`src/rtl/permutation_iterative.sv`:
```
// rtl/permutation_iterative.sv - iterative ASCON permutation (p12/p6), one round per clock
// State words are indexed 0..4 as x0..x4; the round path is addcst -> substitution -> diffusion.

module couche_substitution (
    input  logic [4:0][63:0] state_i,
    output logic [4:0][63:0] state_o
);
    logic [63:0] x0, x1, x2, x3, x4;
    logic [63:0] y0, y1, y2, y3, y4;

    // Bit-sliced 5-bit S-box: input mixing, chi-like core, output mixing.
    assign x0 = state_i[0] ^ state_i[4];
    assign x1 = state_i[1];
    assign x2 = state_i[2] ^ state_i[1];
    assign x3 = state_i[3];
    assign x4 = state_i[4] ^ state_i[3];

    assign y0 = x0 ^ (~x1 & x2);
    assign y1 = x1 ^ (~x2 & x3);
    assign y2 = x2 ^ (~x3 & x4);
    assign y3 = x3 ^ (~x4 & x0);
    assign y4 = x4 ^ (~x0 & x1);

    assign state_o[0] = y0 ^ y4;
    assign state_o[1] = y1 ^ y0;
    assign state_o[2] = ~y2;
    assign state_o[3] = y3 ^ y2;
    assign state_o[4] = y4;
endmodule

module couche_diffusion (
    input  logic [4:0][63:0] state_i,
    output logic [4:0][63:0] state_o
);
    logic [63:0] x0, x1, x2, x3, x4;

    assign x0 = state_i[0];
    assign x1 = state_i[1];
    assign x2 = state_i[2];
    assign x3 = state_i[3];
    assign x4 = state_i[4];

    // Each word XORs two right-rotations of itself.
    assign state_o[0] = x0 ^ {x0[18:0], x0[63:19]} ^ {x0[27:0], x0[63:28]};
    assign state_o[1] = x1 ^ {x1[60:0], x1[63:61]} ^ {x1[38:0], x1[63:39]};
    assign state_o[2] = x2 ^ {x2[0],    x2[63:1]}  ^ {x2[5:0],  x2[63:6]};
    assign state_o[3] = x3 ^ {x3[9:0],  x3[63:10]} ^ {x3[16:0], x3[63:17]};
    assign state_o[4] = x4 ^ {x4[6:0],  x4[63:7]}  ^ {x4[40:0], x4[63:41]};
endmodule

module permutation_iterative #(
    parameter int ROUND_W = 4
) (
    input  logic                clock_i,
    input  logic                reset_i,
    input  logic                start_i,
    input  logic                p12_i,
    input  logic [4:0][63:0]    state_i,
    output logic [4:0][63:0]    state_o,
    output logic [ROUND_W-1:0]  round_o,
    output logic                busy_o,
    output logic                done_o,
    output logic                ready_o
);
    typedef enum logic [1:0] {IDLE, RUN, DONE} fsm_t;

    fsm_t                fsm_q;
    logic [4:0][63:0]    state_q;
    logic [4:0][63:0]    cst_d;
    logic [4:0][63:0]    sub_d;
    logic [4:0][63:0]    state_d;
    logic [ROUND_W-1:0]  round_q;
    logic                busy_q;
    logic                done_q;
    logic                ready_q;
    logic [7:0]          rc_d;

    assign rc_d = {4'hF - round_q[3:0], round_q[3:0]};

    always_comb begin
        cst_d       = state_q;
        cst_d[2]    = {state_q[2][63:8], state_q[2][7:0] ^ rc_d};
    end

    couche_substitution u_sub (
        .state_i (cst_d),
        .state_o (sub_d)
    );

    couche_diffusion u_dif (
        .state_i (sub_d),
        .state_o (state_d)
    );

    always_ff @(posedge clock_i or posedge reset_i) begin
        if (reset_i) begin
            fsm_q   <= IDLE;
            state_q <= '0;
            round_q <= '0;
            busy_q  <= 1'b0;
            done_q  <= 1'b0;
            ready_q <= 1'b1;
        end else begin
            case (fsm_q)
                IDLE: begin
                    if (start_i) begin
                        state_q <= state_i;
                        round_q <= p12_i ? ROUND_W'(0) : ROUND_W'(6);
                        fsm_q   <= RUN;
                        busy_q  <= 1'b1;
                        ready_q <= 1'b0;
                    end
                end
                RUN: begin
                    state_q <= state_d;
                    if (round_q == ROUND_W'(11)) begin
                        fsm_q  <= DONE;
                        busy_q <= 1'b0;
                        done_q <= 1'b1;
                    end else begin
                        round_q <= round_q + ROUND_W'(1);
                    end
                end
                DONE: begin
                    fsm_q   <= IDLE;
                    done_q  <= 1'b0;
                    ready_q <= 1'b1;
                end
                default: begin
                    fsm_q   <= IDLE;
                    busy_q  <= 1'b0;
                    done_q  <= 1'b0;
                    ready_q <= 1'b1;
                end
            endcase
        end
    end

    assign state_o = state_q;
    assign round_o = round_q;
    assign busy_o  = busy_q;
    assign done_o  = done_q;
    assign ready_o = ready_q;
endmodule
```
`config.mk`:
```
export PLATFORM = asap7
export DESIGN_NAME = permutation_iterative
export DESIGN_NICKNAME = d
export VERILOG_FILES = /design/src/rtl/permutation_iterative.sv
export SDC_FILE = /design/constraint.sdc
export NUM_CORES = 2
export LEC_CHECK = 0
export BUFFER_PORTS_ARGS = -buffer_cell BUFx4_ASAP7_75t_R
export CORE_MARGIN = 1
export CORE_UTILIZATION = 46
export CORNER = TC
export CTS_BUF_LIST = BUFx8_ASAP7_75t_R
export CTS_CLUSTER_SIZE = 25
export DETAILED_ROUTE_END_ITERATION = 12
export GPL_ROUTABILITY_DRIVEN = 0
export HOLD_SLACK_MARGIN = 6.0
export PLACE_DENSITY_LB_ADDON = 0.05
export SKIP_LAST_GASP = 1
export SYNTH_ARGS = -nofsm -noshare
export SYNTH_HDL_FRONTEND = slang
export SYNTH_SLANG_ARGS = --single-unit
```
`constraint.sdc`:
```
# times in ps, capacitances in fF
create_clock -name clock_i -period 4880 [get_ports clock_i]
set_input_delay 1464 -clock clock_i [delete_from_list [all_inputs] [get_ports clock_i]]
set_output_delay 1464 -clock clock_i [all_outputs]
set_load 2 [all_outputs]
```
# Yosys cells after proc, flatten, opt, wreduce, memory -nomap -nowiden
# Index checks and enable logic that the tools add are counted.
[totals] ff_bits=329 input_bits=324 out_inout_bits=327 wordCells=78
[classes] n_addsub=2 n_eq_ne=6 mux=16 bitwise_logic=36 reduce_logical=8
[op_table] operator="$xor 64x64->64" count=21
[op_table] operator="$pmux 320 s2" count=1
[op_table] operator="$not 64->64" count=6
[op_table] operator="$and 64x64->64" count=5
[op_table] operator="$mux 320" count=1
[op_table] operator="$mux 4" count=2
[op_table] operator="$pmux 4 s2" count=1
[op_table] operator="$reduce_and 2->1" count=4
[op_table] operator="$xor 8x8->8" count=1
[op_table] operator="$ne 2x2->1 const B" count=3
[op_table] operator="$reduce_and 3->1" count=2
[op_table] operator="$add 4x1->4 const B" count=1
[op_table] operator="$eq 4x4->1 const B" count=1
[op_table] operator="$mux 1" count=4
[op_table] operator="$mux 2" count=2
[op_table] operator="$pmux 1 s2" count=2
[op_table] operator="$pmux 2 s2" count=1
[op_table] operator="$sub 4x4->4 const A" count=1
[op_table] operator="$mux 3" count=1
[op_table] operator="$not 1->1" count=3
[op_table] operator="$pmux 1 s3" count=1
[op_table] operator="$eq 2x1->1 const B" count=1
[op_table] operator="$eq 2x2->1 const B" count=1
[op_table] operator="$logic_not 2->1" count=1
[op_table] operator="$reduce_bool 2->1" count=1

# Longest topological paths before layout
[logic_depth] depth_word=10 mapped_depth=8 mapped_depth_nobuf=7

# Hierarchy
# From an unflattened synthesis, not the netlist that was laid out.
[hier_totals] hier_cells=4394 hier_area_um2=564.436
[by_module_without_submodules] mod="permutation_iterative" instances=1 cells_each=2473 area_per_inst_um2=299.925 seq_area_each_um2=124.717
[by_module_without_submodules] mod="couche_substitution" instances=1 cells_each=1281 area_per_inst_um2=161.867 seq_area_each_um2=0.000
[by_module_without_submodules] mod="couche_diffusion" instances=1 cells_each=640 area_per_inst_um2=102.643 seq_area_each_um2=0.000

# Least setup slack after synthesis
# OpenSTA, ideal clock, no wires.
[synth_timing] path_type="in2reg" from="input start_i" to="register state_q, in the netlist state_o[134]" setup_ps=18.6 arrival_ps=1613.3 t_required_ps=4861.4 path_slack_ps=3248.1 stages=6 path_buffers=2 path_cell_list="OA21x2 -> BUFx2 -> BUFx2 -> AND3x1 -> AO221x1 -> INVx2"
[synth_via] elab_chain_cells=2
[synth_lines] element="from (decl)" line_no="56" source="input logic start_i,"
[synth_lines] element="$ne 2x2->1 (no line)"
[synth_lines] element="$reduce_and 2->1 (no line)"
[synth_lines] element="to (signal assigned)" line_no="107" source="state_q <= state_i;"
[synth_lines] element="to (signal assigned)" line_no="115" source="state_q <= state_d;"
[synth_lines] element="to (decl)" line_no="68" source="logic [4:0][63:0] state_q;"
# Every way passes these cells.
# A chain may end at the register's enable or synchronous reset.

# Worst setup path in the final report
[layout_timing] from="input start_i" to="register state_q, in the netlist state_o[160]"
# Same word-level chain as after synthesis.

==> impl_metrics.py <==
metrics = {
    "sta": {
        "fin_tns_setup_ps": 0,
        "fmax_mhz": 521,
        "max_slew_margin_pct": -1.82,
        "fin_crit_sh_pct": 39.4,
        "skew_ps": 6.78,
        "setup_viol": 0,
        "tightest_slew_ps": 326,
        "rsz0062_at_grt": "false",
        "drv_slew": 12,
        "hold_viol": 0,
        "layout_min_cycle_time_ps": 1921,
    },
    "global_routing": {
        "first_global_vias": 36141,
        "grt_overflow_total": 0,
        "grt_pass1_wl_um": 28000,
        "grt_use_total_pct": 18.8,
        "grt_max_degree": 112,
    },
    "floorplan": {
        "core_area_sq_um": 1170,
        "pin_count": 651,
        "die_area_sq_um": 1320,
        "num_rows": 126,
        "start_util_pct": 46.5,
        "die_h_um": 36.3,
        "die_width_um": 36.3,
    },
    "placed_design": {
        "dp_hpwl_um": 17700,
        "port_buffers": 650,
    },
    "critical_path": {
        "r2r-start": "fsm_q[0]",
        "r2r-end": "state_o[160]",
        "cp-start-kind": "input pin",
        "cp.required_ps": 4953,
        "path_class": "in -> reg",
        "worstPathArrival_ps": 1994,
        "endpoint": "state_o[160]",
        "worstPathMaxFanout": 58,
        "r2r_slack_ps": 4215,
        "rr_worst_depth": 8,
        "startpoint": "start_i",
        "cp-end-kind": "flip-flop",
    },
    "route": {
        "firstDrtPassIters": 4,
        "vias": 44900,
        "drt-total-wl_um": 21500,
        "vias_per_cell": 8.59,
        "routedWlPerCell_um": 4.11,
        "ant_nets": 0,
        "drc_errors": 0,
        "drtIter0Drc": 1221,
    },
    "logic_synthesis": {
        "synth_cell_types": 39,
        "netlist_instances": 4109,
        "yosys.area.top_type": "XNOR2x2",
        "ys_warn_count": 1,
        "synth.top_cells.by_area": "XNOR2x2 (25%), DFFASRHQNx1 (23%), INVx1 (4.4%)",
        "syn-cell-area_sq_um": 542,
        "async_reset_ff_share_pct": 100,
        "yosysSeqAreaShare_pct": 23.0,
        "ys_ff_latch": 329,
        "avgSynthCellArea_sq_um": 0.132,
        "post-synth-top-area-fraction_pct": 24.9,
        "ys.flop_type": "DFFASRHQNx1",
    },
    "clocking": {
        "cts_tree": "done",
        "cts.sink_count": 329,
        "clkTransAtPathRegs_ps": 14,
        "clk_latency_ps": 95,
        "cts_root_buffer": "BUFx8",
        "postCtsSetupBuffers": 0,
        "htree_levels": 2,
        "cts-resized-gates": 0,
        "cts_hold_repair.buffers": 0,
        "cts_buffers": 45,
        "cts_buffer_depth": 3,
    },
    "final_layout": {
        "layout_commonest_cell": "XNOR2x2",
        "layout-drive-gt1-share_pct": 48.4,
        "area_delta_synth_final_pct": 14.7,
        "nets": 5211,
        "num_antenna_cells": 0,
        "fill_cells": 6706,
        "final_cell_mix": "XNOR2x2 (842), BUFx4 (650), INVx1 (564)",
    },
    "status": {
        "violations": "slew limit",
        "outcome": "finished, violations left",
    },
    "job": {
        "cap_violations": 0,
    },
    "hold_path": {
        "hp-class": "reg -> reg",
    },
}
per-layer routing:
layer	share of wire, %	track usage, %	up-vias	routed length (um)
M1	-	-	14548	-
M5	4.8	5.14	12	1040
M7	0.042	0.0714	-	9
M3	46	36.5	4216	9820
M2	33	41.3	25431	7150
M4	16	9.41	691	3450
M6	0.060	0.0564	2	13
synthesized netlist by cell type (24+ instances only):
master / n
AO32x1: 62
XNOR2x1: 92
INVx2: 60
BUFx3: 62
NOR3x1: 50
OR3x1: 143
BUFx2: 186
OA21x2: 227
OA211x2: 55
AND3x1: 252
AND2x2: 233
XOR2x2: 138
AO21x1: 271
AOI221x1: 76
DFFASRHQNx1: 329
NAND2x1: 55
OAI21x1: 79
XNOR2x2: 842
INVx3: 25
BUFx6f: 24
INVx1: 545
NOR2x1: 82
AO221x1: 116
metrics by stage:
stage               worst slack [ps]  hold WS, ps  std cells  cell area, sq um  util, %
floorplan                       2168         65.5       4437               556        -
global placement                2895         68.6       5155               612     52.4
detailed placement              2897         71.0       5156               612     52.5
CTS                             2997         70.6       5229               622     53.3
global route                    2961         75.5       5229               622     53.3
finish                          2959         69.3       5229               622     53.3
cell families (layout without fill, tap and decap cells):
group / count (synthesis) / in the layout / share of synthesized area [%]
other: 1 / 329 / 0.00807
DFF: 329 / 329 / 23.0
buffers and inverters: 916 / 1392 / 9.78
and+or+nand+nor: 854 / 854 / 14.7
AOI/OAI and AO/OA: 936 / 936 / 20.5
xor gates and xnor gates: 1073 / 1073 / 32.0
worst min-delay path by stage:
stage / startpoint / end / slack, ps / cells after the start
after global placement: done_o / done_o / 69 / 2
after detailed placement: done_o / done_o / 71 / 2
after floorplan: ready_o / ready_o / 66 / 2
final: done_o / done_o / 69 / 2
after CTS: done_o / done_o / 71 / 2
after global routing: done_o / done_o / 76 / 2
state kept, by name, summed over array words and instances (netlist names):
name and cells:
round_o 4, fsm_q 2, state_o 320, done_o 1, busy_o 1, ready_o 1
critical path, stage by stage:
cell	delay (ps)
BUFx4	25
OA21x2	81
BUFx3	86
BUFx3	84
BUFx3	90
OA21x2	41
OA21x2	22
AO21x1	17
final cells by class:
| class | instances | area (sq um) | area share (%) |
|---|---|---|---|
| Multi-Input combinational cell | 2863 | 364 | 58.6 |
| Sequential cell | 329 | 125 | 20.1 |
| Timing Repair Buffer | 679 | 69.5 | 11.2 |
| Inverter | 640 | 30.1 | 4.85 |
| Tie cell | 329 | 14.4 | 2.31 |
| Tap cell | 316 | 9.21 | 1.48 |
| Clock buffer | 48 | 8.40 | 1.35 |
| Clock inverter | 25 | 1.18 | 0.190 |
Power is not shown: default switching activity piles up to over one toggle a cycle in this logic, so the estimate is an artifact.
